### src/rtl/kickstart_multislot_relocator_pkg.sv
// Shared types, address constants and the AutoConfig ROM table for the
// multi-slot Kickstart relocator.
package kickstart_relocator_pkg;

  typedef enum logic [2:0] {
    IDLE,
    DECODE,
    PASS,
    WAIT,
    WRITE,
    ACK
  } busState_t;

  localparam logic [4:0] ROM_HIGH_PREFIX  = 5'b11111;  // $F80000-$FFFFFF
  localparam logic [7:0] LOW_ROM_LIMIT    = 8'h08;     // $000000-$07FFFF
  localparam logic [7:0] CIA_PAGE         = 8'hBF;
  localparam logic [7:0] AC_PAGE          = 8'hE8;
  localparam logic [7:0] AC_BASE_OFFSET   = 8'h48;
  localparam logic [7:0] AC_SHUTUP_OFFSET = 8'h4C;

  // Type/size nibbles are returned as-is; product and manufacturer are inverted.
  function automatic logic [3:0] autoconfig_nibble(
    input logic [7:0]  offset,
    input logic        size512,
    input logic [7:0]  product,
    input logic [15:0] manufacturer
  );
    case (offset)
      8'h00:   return 4'hC;
      8'h02:   return size512 ? 4'h4 : 4'h5;
      8'h04:   return ~product[7:4];
      8'h06:   return ~product[3:0];
      8'h10:   return ~manufacturer[15:12];
      8'h12:   return ~manufacturer[11:8];
      8'h14:   return ~manufacturer[7:4];
      8'h16:   return ~manufacturer[3:0];
      default: return 4'hF;
    endcase
  endfunction

endpackage

### src/rtl/kickstart_multislot_relocator_bus_sync.sv
// Per-bit two-flop synchroniser; each bit resets to its own value so idle
// strobes come out of reset deasserted.
module bus_sync #(
  parameter int WIDTH = 1
) (
  input  logic             CLK,
  input  logic             RESET,
  input  logic [WIDTH-1:0] resetValue,
  input  logic [WIDTH-1:0] asyncIn,
  output logic [WIDTH-1:0] syncOut
);

  genvar gi;
  for (gi = 0; gi < WIDTH; gi++) begin : g_bit
    logic stage1Reg;
    logic stage2Reg;

    always_ff @(posedge CLK) begin
      if (RESET) begin
        stage1Reg <= resetValue[gi];
        stage2Reg <= resetValue[gi];
      end else begin
        stage1Reg <= asyncIn[gi];
        stage2Reg <= stage1Reg;
      end
    end

    assign syncOut[gi] = stage2Reg;
  end

endmodule

### src/rtl/kickstart_multislot_relocator.sv
// Serves Kickstart from one of several flash slots or the motherboard ROM,
// stepping the mode on each long reset; AutoConfigs flash in motherboard mode.
module kickstart_multislot_relocator
  import kickstart_relocator_pkg::*;
#(
  parameter int          SLOT_BITS       = 2,
  parameter int          WAIT_STATES     = 3,
  parameter int          WR_PULSE        = 4,
  parameter logic [23:0] HOLD_CYCLES     = 24'd7_000_000,
  parameter logic [7:0]  AC_PRODUCT      = 8'h89,
  parameter logic [15:0] AC_MANUFACTURER = 16'h07DB
) (
  input  logic                 CLK,
  input  logic                 RESET,
  input  logic                 CPU_RESET_n,
  input  logic                 CPU_AS_n,
  input  logic                 UDS_n,
  input  logic                 LDS_n,
  input  logic                 RW,
  input  logic [7:0]           ADDRESS_HIGH,
  input  logic [6:0]           ADDRESS_LOW,
  input  logic [3:0]           DATA_IN,
  output logic [3:0]           DATA_OUT,
  output logic                 DATA_OE,
  input  logic                 SIZE_512K,
  output logic                 MB_AS_n,
  output logic                 DTACK_OE,
  output logic [1:0]           FLASH_RD_n,
  output logic [1:0]           FLASH_WR_n,
  output logic [SLOT_BITS-1:0] FLASH_BANK,
  output logic [SLOT_BITS:0]   MODE
);

  localparam int MODE_W = SLOT_BITS + 1;
  localparam logic [MODE_W-1:0] MB_MODE = {1'b1, {SLOT_BITS{1'b0}}};

  logic [3:0] syncBits;
  logic       busResetN, asN, udsN, ldsN;

  bus_sync #(.WIDTH(4)) u_sync (
    .CLK        (CLK),
    .RESET      (RESET),
    .resetValue (4'b1111),
    .asyncIn    ({CPU_RESET_n, CPU_AS_n, UDS_n, LDS_n}),
    .syncOut    (syncBits)
  );

  assign {busResetN, asN, udsN, ldsN} = syncBits;

  busState_t         stateReg, stateNext;
  logic [MODE_W-1:0] modeReg;
  logic [23:0]       holdCntReg;
  logic              overlayReg, configuredReg, baseValidReg;
  logic [3:0]        baseReg, cycleCntReg, nibbleReg;
  logic [1:0]        byteMaskReg;
  logic              flashReadReg, acReadReg;

  logic       flashMode, acHit, baseHit, flashHit;
  logic [1:0] byteMask;
  logic [7:0] acOffset;

  assign flashMode = (modeReg != MB_MODE);
  assign byteMask  = {~udsN, ~ldsN};
  assign acOffset  = {ADDRESS_LOW, 1'b0};
  assign acHit     = !flashMode && !configuredReg && (ADDRESS_HIGH == AC_PAGE);
  assign baseHit   = !flashMode && baseValidReg && (ADDRESS_HIGH[7:4] == baseReg)
                     && (!SIZE_512K || !ADDRESS_HIGH[3]);
  assign flashHit  = flashMode
                     ? ((ADDRESS_HIGH[7:3] == ROM_HIGH_PREFIX) ||
                        ((ADDRESS_HIGH < LOW_ROM_LIMIT) && !overlayReg))
                     : baseHit;

  always_ff @(posedge CLK) begin
    if (RESET) stateReg <= IDLE;
    else       stateReg <= stateNext;
  end

  always_comb begin
    stateNext = stateReg;
    case (stateReg)
      IDLE:   if (!asN) stateNext = DECODE;
      DECODE: begin
        if (asN)                          stateNext = IDLE;
        else if (acHit)                   stateNext = ACK;
        else if (flashHit && RW)          stateNext = WAIT;
        else if (flashHit && !flashMode)  stateNext = WRITE;
        else                              stateNext = PASS;
      end
      WAIT, WRITE: begin
        if (asN)                    stateNext = IDLE;
        else if (cycleCntReg == 4'd1) stateNext = ACK;
      end
      PASS, ACK: if (asN) stateNext = IDLE;
      default: stateNext = IDLE;
    endcase
    if (!busResetN) stateNext = IDLE;
  end

  always_comb begin
    MB_AS_n    = (stateReg != PASS);
    DTACK_OE   = (stateReg == ACK);
    DATA_OE    = (stateReg == ACK) && acReadReg;
    DATA_OUT   = nibbleReg;
    FLASH_RD_n = 2'b11;
    FLASH_WR_n = 2'b11;
    if ((stateReg == WAIT) || ((stateReg == ACK) && flashReadReg)) FLASH_RD_n = ~byteMaskReg;
    if (stateReg == WRITE) FLASH_WR_n = ~byteMaskReg;
    FLASH_BANK = modeReg[SLOT_BITS-1:0];
    MODE       = modeReg;
  end

  // Mode survives bus resets; only the hold counter reaching its limit moves it.
  always_ff @(posedge CLK) begin
    if (RESET) begin
      modeReg       <= '0;
      holdCntReg    <= '0;
      overlayReg    <= 1'b0;
      configuredReg <= 1'b0;
      baseValidReg  <= 1'b0;
      baseReg       <= 4'h0;
      cycleCntReg   <= 4'h0;
      nibbleReg     <= 4'hF;
      byteMaskReg   <= 2'b00;
      flashReadReg  <= 1'b0;
      acReadReg     <= 1'b0;
    end else if (!busResetN) begin
      if (holdCntReg != HOLD_CYCLES) holdCntReg <= holdCntReg + 24'd1;
      if (holdCntReg == HOLD_CYCLES - 24'd1)
        modeReg <= (modeReg == MB_MODE) ? '0 : modeReg + MODE_W'(1);
      overlayReg    <= 1'b0;
      configuredReg <= 1'b0;
      baseValidReg  <= 1'b0;
      baseReg       <= 4'h0;
    end else begin
      holdCntReg <= '0;
      if (stateReg == DECODE && !asN) begin
        byteMaskReg  <= byteMask;
        flashReadReg <= flashHit && RW && !acHit;
        acReadReg    <= acHit && RW;
        nibbleReg    <= autoconfig_nibble(acOffset, SIZE_512K, AC_PRODUCT, AC_MANUFACTURER);
        cycleCntReg  <= RW ? 4'(WAIT_STATES) : 4'(WR_PULSE);
        if (ADDRESS_HIGH == CIA_PAGE && byteMask != 2'b00) overlayReg <= 1'b1;
        if (acHit && !RW) begin
          if (acOffset == AC_BASE_OFFSET) begin
            baseReg       <= DATA_IN;
            baseValidReg  <= 1'b1;
            configuredReg <= 1'b1;
          end else if (acOffset == AC_SHUTUP_OFFSET) begin
            configuredReg <= 1'b1;
          end
        end
      end
      if (stateReg == WAIT || stateReg == WRITE) cycleCntReg <= cycleCntReg - 4'd1;
    end
  end

endmodule

### config.mk
export PLATFORM = ihp-sg13g2
export DESIGN_NAME = kickstart_multislot_relocator
export DESIGN_NICKNAME = d
export VERILOG_FILES = /design/src/rtl/kickstart_multislot_relocator_pkg.sv /design/src/rtl/kickstart_multislot_relocator_bus_sync.sv /design/src/rtl/kickstart_multislot_relocator.sv
export SDC_FILE = /design/constraint.sdc
export NUM_CORES = 1
export LEC_CHECK = 0
export ABC_AREA = 1
export BUFFER_PORTS_ARGS = -buffer_cell sg13g2_buf_2
export CAP_MARGIN = 10
export CORE_ASPECT_RATIO = 1.1
export CORE_MARGIN = 20
export CORE_UTILIZATION = 28
export DETAILED_ROUTE_END_ITERATION = 10
export PLACE_DENSITY = 0.5
export SETUP_SLACK_MARGIN = 0.4
export SLEW_MARGIN = 10
export SYNTH_ARGS = -nofsm -noshare
export SYNTH_HDL_FRONTEND = slang
export SYNTH_SLANG_ARGS = --single-unit
export TNS_END_PERCENT = 10
### constraint.sdc
create_clock -name CLK -period 3.8 [get_ports CLK]
set_clock_uncertainty 0.15 [all_clocks]
set_input_delay 0.38 -clock CLK [delete_from_list [all_inputs] [get_ports CLK]]
set_output_delay 0.38 -clock CLK [all_outputs]
set_load 0.005 [all_outputs]
==> flow_summary.toml, run 1 <==
[outcome]
violations = "fanout limit"
outcome = "complete, but fails checks"

[job]
drv_cap = 0

[floorplanning]
ios = 43
die_w_um = 171
die_area_mm2 = 0.0315
row_count = 37
tap_cells = 0
dieHeight_um = 184
start_util_pct = 29.0
core-area_mm2 = 0.0183

[layout]
syn_to_final_growth_pct = 30.0
nFillCells = 1188
antennaDiodeCount = 0
stdcell_area_mm2 = 0.00688
final_nets = 502
fin_cells = 480
drive_gt1_share_pct = 15.8

[timing]
max-slew-margin-rel_pct = 84.7
hold_viol_final = 0
drv_fanout = 1
final_period_minus_worst_setup_slack_ns = 1.62
slew_violations = 0
tns_ns = 0
fin_crit_sh_pct = 42.7
setup_violations = 0
rsz0062_at_grt = "no"
timing.fmax_ghz = 0.616
whs_ns = 0.0984
worst_pin_slew_ns = 0.384

[worst_setup_path]
r2r_start = "stateReg[0]$_SDFFE_PP0P_"
ff2ff_setup_slack_ns = 2.18
cp-start-kind = "flop"
endpoint_kind = "flop"
arrival_ns = 1.64
reg2regPathDepth = 8
reg2reg_to = "baseReg[3]$_SDFFE_PP0P_"
cp.required_ns = 3.81
worstSetupPathType = "reg2reg"
critPathMaxFanout = 7

[power_and_ir_drop]
peakVddDrop_uv = 4910
p_per_area_mw_per_mm2 = 250
p_leak_nw = 740

[yosys]
ys_seq_area_share_pct = 52.7
yosys.area.top_type = "dfrbpq_1"
synth_comb_area_leader = "simple AND/OR/NAND/NOR gates"
syn_area_mm2 = 0.00529
synth_mux_area_share_pct = 0
synth.most_common_cell = "dfrbpq_1"
synth_flop_cell = "dfrbpq_1"
synth_cell_type_count = 27
synthTopCellsByArea = "dfrbpq_1 53%, nor2_1 6.0%, a21oi_1 6.0%, nand2_1 5.5%, inv_1 5.4%"
synth_compound_area_share_pct = 11.8
avgSynthCellArea_um2 = 14.9
synth_cells = 356
yosys_warnings = 1
synth-simple-area-share_pct = 27.6
yosys.area.top_type_share_pct = 52.7
ys_ff_latch = 57
yosys-top-cells-count = "57 x dfrbpq_1, 53 x inv_1, 44 x nor2_1, 40 x nand2_1, 35 x a21oi_1"
synth_xor_area_share_pct = 1.37

[global_route]
grt_pass1_vias = 2492
grt_pass1_wl_mm = 14.9
grt_max_degree = 17
overflow = 0
antenna_found_initial = 0
grt.total_usage_pct = 4.30

[drt]
wl_metal2_mm = 4.95
avgViaCountPerCell = 5.10
drtPass1Iterations = 4
routed_wl_mm = 9.38
wl_metal4_um = 97
ant_nets = 0
via_count = 2450
dr_wl_metal3_mm = 4.34
topRoutingLayerUsed = "Metal4"
wl_per_cell_um = 19.5
drt_iter0_markers = 107
drcViolationCount = 0

[clock_network]
cts_root_buf = "buf_8"
cts_hold_buf = 0
cts.sinks = 57
cts_tree = "done"
clk_latency_ns = 0.29
cts_setup_buffers = 0
path_clk_slew_ns = 0.03
cts_max_path_buffers = 2
cts_buffers = 17
cts-htree-levels = 4
cts_resized = 0

[place]
dp_hpwl_mm = 7.57
gp_congestion = 0.473
place_area_mm2 = 0.00610
dp_cells = 456
portBuffers = 42

[hold_path]
min_path_cells = 2
hold_end = "u_sync.g_bit[0].stage1Reg$_SDFF_PP1_"
min-delay-start = "LDS_n"
hold_path.class = "in2reg"
## placed cells by master, fill, tap and decap left out
cell / count
a21o_1: 1
a21oi_1: 35
a221oi_1: 3
a22oi_1: 3
buf_1: 7
buf_16: 16
buf_2: 42
buf_8: 1
dfrbpq_1: 57
inv_1: 60
inv_2: 2
nand2_1: 40
nand2_2: 5
nand2b_1: 12
nand2b_2: 1
nand3_1: 17
nand3b_1: 3
nand4_1: 3
nor2_1: 44
nor2_2: 2
nor2b_1: 5
nor2b_2: 2
nor3_1: 21
nor3_2: 4
nor4_1: 7
nor4_2: 1
o21ai_1: 24
tiehi: 57
xnor2_1: 2
xor2_1: 3
## how the worst max path moves through the flow
stage | from | endpoint | slack [ns]
after floorplan | ADDRESS_HIGH[2] | baseReg[1]$_SDFFE_PP0P_ | 2.37
after global placement | ADDRESS_HIGH[2] | baseReg[1]$_SDFFE_PP0P_ | 2.16
after detailed placement | ADDRESS_HIGH[2] | baseReg[3]$_SDFFE_PP0P_ | 2.09
after CTS | stateReg[2]$_SDFFE_PP0P_ | baseReg[3]$_SDFFE_PP0P_ | 2.14
after global routing | stateReg[0]$_SDFFE_PP0P_ | baseReg[3]$_SDFFE_PP0P_ | 1.89
final | stateReg[0]$_SDFFE_PP0P_ | baseReg[3]$_SDFFE_PP0P_ | 2.18
## state kept, by name, indices dropped and copies added (netlist names), 2 cells and up
| register | flops |
|---|---|
| MODE | 3 |
| byteMaskReg | 2 |
| u_sync.g_bit.stage1Reg | 4 |
| stateReg | 3 |
| cycleCntReg | 4 |
| DATA_OUT | 4 |
| baseReg | 4 |
| u_sync.g_bit.stage2Reg | 4 |
| holdCntReg | 24 |
## stage by stage
stage	utilization (%)	total power [mW]	worst slack, ns
4_1_cts	37.7	1.74	2.14
3_3_place_gp	33.4	0.863	2.16
2_1_floorplan	-	0.843	2.37
5_1_grt	37.7	1.77	1.89
6_report	37.7	1.72	2.18
3_5_place_dp	33.4	0.864	2.09
## logic make-up (layout without fill, tap and decap cells)
logic type | count (synthesis) | in the layout
other | 1 | 57
AOI/OAI and AO/OA | 66 | 66
xor gates and xnor gates | 5 | 5
buffers and inverters | 60 | 128
DFF | 57 | 57
and+or+nand+nor | 167 | 167
## per-layer routing
| metal | track usage, % | up-vias |
|---|---|---|
| Metal1 | - | 1408 |
| Metal2 | 9.82 | 1017 |
| Metal3 | 7.57 | 25 |
| Metal4 | 0 | 0 |
| Metal5 | 0 | - |
## final cells by class
type / count / area, µm² / share of cell area [%]
Clock inverter: 7 / 38.1 / 0.554
Sequential cell: 57 / 2790 / 40.6
Inverter: 55 / 303 / 4.40
Multi-Input combinational cell: 238 / 2160 / 31.3
Tie cell: 57 / 414 / 6.01
Timing Repair Buffer: 49 / 432 / 6.27
Clock buffer: 17 / 749 / 10.9
## worst max-delay path: stages (launching register included)
cell,delay (ns)
dfrbpq_1,0.20
inv_1,0.08
nor4_2,0.32
nand3_1,0.19
nor2_1,0.12
nand2_1,0.14
inv_1,0.15
o21ai_1,0.09
a21oi_1,0.07
## where the power goes
part / internal [mW] / switching (mW)
combinational: 0.0167 / 0.0287
clock: 0.634 / 0.231
sequential: 0.808 / 0.00361
total: 1.46 / 0.264
Note: power is estimated with default switching activity, not from simulation.
==> inputs of run 2 (changes only) <==
- PLACE_DENSITY: 0.5 -> 0.52
- clock period: 3.8 -> 1.4 ns (I/O delays scaled with it)
==> flow_summary.toml, run 2 (same netlist as run 1, synthesis figures left out) <==
[outcome]
outcome = "complete, but fails checks"
violations = "hold timing, fanout limit, setup timing"

[clock_network]
cts.sinks = 57
cts_tree = "done"
cts_hold_buf = 19
cts_buffers = 17
clk_latency_ns = 0.30
cts-htree-levels = 4
cts_root_buf = "buf_8"
path_clk_slew_ns = 0.03
cts_max_path_buffers = 2

[timing]
hold_viol_final = 4
final_period_minus_worst_setup_slack_ns = 1.42
setup_violations = 3
max-slew-margin-rel_pct = 91.0
timing.fmax_ghz = 0.704
drv_fanout = 1
fin_crit_sh_pct = 101
rsz0062_at_grt = "yes"
setup_ws_ns = -0.0201
tns_ns = -0.0408
worst_pin_slew_ns = 0.225
slew_violations = 0
whs_ns = -0.107

[layout]
antennaDiodeCount = 0
final_nets = 557
final_cell_mix = "57 x tiehi, 52 x inv_1, 50 x dfrbpq_1"
drive_gt1_share_pct = 22.3
top_register = "holdCntReg"
utilization_pct = 42.1
largest_register_ffs = 24
stdcell_area_mm2 = 0.00769
syn_to_final_growth_pct = 45.2
mostFrequentLayoutCell = "tiehi"

[place]
place_area_mm2 = 0.00629
dp_hpwl_mm = 7.96
gp_congestion = 0.468
portBuffers = 42

[power_and_ir_drop]
p_leak_nw = 703
peakVddDrop_uv = 10400
p_per_area_mw_per_mm2 = 626

[worst_setup_path]
ff2ff_setup_slack_ns = -0.02
arrival_ns = 1.44
worstSetupPathType = "reg2reg"
cp.required_ns = 1.42
cp-start-kind = "flop"
r2r_start = "holdCntReg[1]$_SDFFE_PP0P_"
endpoint_kind = "flop"
reg2reg_to = "holdCntReg[18]$_SDFFE_PP0P_"
reg2regPathDepth = 11
critPathMaxFanout = 4
crit_start = "holdCntReg[1]$_SDFFE_PP0P_"

[drt]
avgViaCountPerCell = 5.07
routed_wl_mm = 10.5
drcViolationCount = 0
wl_per_cell_um = 19.3
ant_nets = 0
drt_iter0_markers = 113
via_count = 2755
drtPass1Iterations = 4

[hold_path]
min-delay-start = "RESET"
hold_path.class = "in2reg"
hold_end = "acReadReg$_SDFFE_PP0P_"
min_path_cells = 2

[floorplanning]
core-area_mm2 = 0.0183
tap_cells = 0
die_area_mm2 = 0.0315
row_count = 37
dieHeight_um = 184
die_w_um = 171
start_util_pct = 29.0
ios = 43

[global_route]
grt_pass1_vias = 2796
overflow = 0
grt.total_usage_pct = 4.75
grt_max_degree = 17
grt_pass1_wl_mm = 16.6
antenna_found_initial = 0

[job]
drv_cap = 0
[run 2: cell types whose count changed in the layout (fill, tap and decap cells not counted), sizes merged]
cell,previous run,this run
dlygate4sd3,0,19
buf,66,110
[run 2: worst max path at each step]
stage | cells past startpoint | slack (ns) | to
6_report | 11 | -0.02 | holdCntReg[18]$_SDFFE_PP0P_
2_1_floorplan | 9 | 0.06 | holdCntReg[23]$_SDFFE_PP0P_
5_1_grt | 10 | -0.11 | holdCntReg[23]$_SDFFE_PP0P_
4_1_cts | 10 | -0.002 | holdCntReg[23]$_SDFFE_PP0P_
3_3_place_gp | 9 | 0.02 | holdCntReg[23]$_SDFFE_PP0P_
3_5_place_dp | 9 | -0.05 | holdCntReg[23]$_SDFFE_PP0P_
[run 2: what timing repair did]
| item | CTS | global route |
|---|---|---|
| gates resized for setup | 25 | 11 |
| setup buffers | 6 | 9 |
| endpoints found under the setup margin | 60 | 60 |
| pin swaps | 19 | 9 |
| hold endpoints to repair | 16 | 4 |
[run 2: layout make-up]
class	count	area, µm²
repair buffers	104	1050
clock buffers	25	807
inverters	55	325
tie cells	57	414
multi-input cells	238	2250
clock inverters	7	38.1
fillers	1149	10600
flip-flops and latches	57	2810
[run 2: worst max-delay path, cell delays in order, from the launching register on]
cell and delay, ns:
dfrbpq_1 0.19, nand2_2 0.06, nor3_2 0.08, nand3_1 0.14, nor3_2 0.12, nand3_1 0.11, buf_4 0.10, nor2_2 0.12
nand2_2 0.08, buf_1 0.08, nand2_2 0.03, a21oi_2 0.03
[run 2: where the power goes]
part,switching (mW),internal [mW]
Combinational,0.0860,0.0768
Clock,0.653,1.79
Sequential,0.0115,2.20
[run 2: per-stage QoR]
| stage | instances | power [mW] | hold slack, ns | worst slack (ns) |
|---|---|---|---|---|
| floorplan | 412 | 2.29 | 0.0868 | 0.0602 |
| global placement | 477 | 2.35 | 0.104 | 0.0181 |
| detailed placement | 477 | 2.35 | 0.107 | -0.0463 |
| CTS | 534 | 4.85 | -0.116 | -0.00187 |
| global route | 543 | 4.96 | -0.109 | -0.107 |
| finish | 543 | 4.81 | -0.107 | -0.0201 |
[run 2: layer usage]
metal,routed length (µm),GRT usage [%]
Metal4,179,0.188
Metal3,4250,7.18
Metal5,0,0
Metal2,6060,12.2
==> inputs of run 3 (changes only) <==
- RECOVER_POWER: unset -> 25
==> flow_summary.toml, run 3 (same netlist as run 1, synthesis figures left out) <==
[floorplanning]
die_w_um = 171
core-area_mm2 = 0.0183
tap_cells = 0
ios = 43
die_area_mm2 = 0.0315
row_count = 37
dieHeight_um = 184
start_util_pct = 29.0

[global_route]
antenna_found_initial = 0
grt_max_degree = 17
grt.total_usage_pct = 4.75
grt_pass1_vias = 2796
grt_pass1_wl_mm = 16.6
overflow = 0

[hold_path]
hold_path.class = "in2reg"
hold_end = "acReadReg$_SDFFE_PP0P_"
min_path_cells = 2
min-delay-start = "RESET"

[worst_setup_path]
critPathMaxFanout = 4
worstSetupPathType = "reg2reg"
cp_top_family = "simple AND/OR/NAND/NOR gates"
endpoint_kind = "flop"
slowest_delay_ns = 0.19
reg2regPathDepth = 11
crit_chain = "nand2_2 -> nor3_2 -> nand3_1 -> nor3_2 -> nand3_1 -> buf_4 -> nor2_2 -> nand2_2 -> buf_1 -> nand2_2 -> a21oi_2"
ff2ff_setup_slack_ns = -0.02
critPathBufInv = 2
cp_num_cells = 11
cp.required_ns = 1.42
r2r_start = "holdCntReg[1]$_SDFFE_PP0P_"
cp-start-kind = "flop"
cpMostUsedCell = "nand2_2"
cp_slowest_cell = "dfrbpq_1"
reg2reg_to = "holdCntReg[18]$_SDFFE_PP0P_"
arrival_ns = 1.44

[layout]
largest_register_ffs = 24
mostFrequentLayoutCell = "tiehi"
syn_to_final_growth_pct = 45.0
stdcell_area_mm2 = 0.00768
final_nets = 557
drive_gt1_share_pct = 21.2
top_register = "holdCntReg"
final_cell_mix = "57 x tiehi, 52 x inv_1, 51 x dfrbpq_1"
utilization_pct = 42.1
antennaDiodeCount = 0

[clock_network]
cts_tree = "done"
path_clk_slew_ns = 0.03
cts_buffers = 17
cts_root_buf = "buf_8"
cts-htree-levels = 4
cts_hold_buf = 19
cts.sinks = 57
clk_latency_ns = 0.30
cts_max_path_buffers = 2

[timing]
worst_pin_slew_ns = 0.225
drv_fanout = 1
final_period_minus_worst_setup_slack_ns = 1.42
slew_violations = 0
whs_ns = -0.109
fin_crit_sh_pct = 101
max-slew-margin-rel_pct = 91.0
hold_viol_final = 4
timing.fmax_ghz = 0.704
rsz0062_at_grt = "yes"
setup_ws_ns = -0.0201
setup_violations = 3

[place]
gp_congestion = 0.468
portBuffers = 42
dp_hpwl_mm = 7.96
pre_cts_ws_ns = -0.0463
place_area_mm2 = 0.00629

[outcome]
outcome = "complete, but fails checks"
violations = "hold timing, fanout limit, setup timing"

[drt]
ant_nets = 0
drtPass1Iterations = 4
via_count = 2757
avgViaCountPerCell = 5.08
drcViolationCount = 0
wl_per_cell_um = 19.3
routed_wl_mm = 10.5
drt_iter0_markers = 114

[job]
drv_cap = 0

[power_and_ir_drop]
power_mw = 4.81
peakVddDrop_uv = 10400
p_leak_nw = 704
p_per_area_mw_per_mm2 = 626
==> run 3: cell types whose count changed in the layout (fill, tap and decap cells not counted) <==
cell      delta
dfrbpq_1     +1
buf_1        +5
buf_2        -5
dfrbpq_2     -1
==> run 3: per-layer routing <==
layer   vias up  routed length, µm  global-route usage, %
Metal5        -                  0                      0
Metal3       30               4250                   7.18
Metal4        0                192                  0.188
Metal2     1201               6030                   12.2
Metal1     1526                  -                      -
==> run 3: final cells by class <==
cell class	count	area [µm²]
fillers	1147	10600
flip-flops and latches	57	2800
multi-input cells	238	2250
repair buffers	104	1050
clock buffers	25	807
tie cells	57	414
inverters	55	325
clock inverters	7	38.1
==> run 3: report_power, final <==
group	internal [mW]	total, mW	switching [mW]
Clock	1.79	2.44	0.651
Combinational	0.0765	0.162	0.0857
Sequential	2.20	2.21	0.0113
Total	4.06	4.81	0.748
==> run 3: how the worst max path moves through the flow <==
| stage | start | end | slack (ns) |
|---|---|---|---|
| after floorplan | holdCntReg[1]$_SDFFE_PP0P_ | holdCntReg[23]$_SDFFE_PP0P_ | 0.06 |
| after global placement | holdCntReg[1]$_SDFFE_PP0P_ | holdCntReg[23]$_SDFFE_PP0P_ | 0.02 |
| after detailed placement | holdCntReg[3]$_SDFFE_PP0P_ | holdCntReg[23]$_SDFFE_PP0P_ | -0.05 |
| after CTS | holdCntReg[2]$_SDFFE_PP0P_ | holdCntReg[23]$_SDFFE_PP0P_ | -0.002 |
| after global routing | holdCntReg[11]$_SDFFE_PP0P_ | holdCntReg[23]$_SDFFE_PP0P_ | -0.11 |
| final | holdCntReg[1]$_SDFFE_PP0P_ | holdCntReg[18]$_SDFFE_PP0P_ | -0.02 |
==> run 3: timing repair <==
action	in CTS	in global routing
setup endpoints to repair	60	60
pin swaps	19	9
resized for setup	25	11
cloned	0	0
setup buffers	6	9
endpoints found under the hold margin	16	4
==> run 3: stage by stage <==
stage	setup TNS [ns]	instances
2_1_floorplan	0	412
3_3_place_gp	0	477
3_5_place_dp	-0.0973	477
4_1_cts	-0.00187	534
5_1_grt	-0.730	543
6_report	-0.0408	543
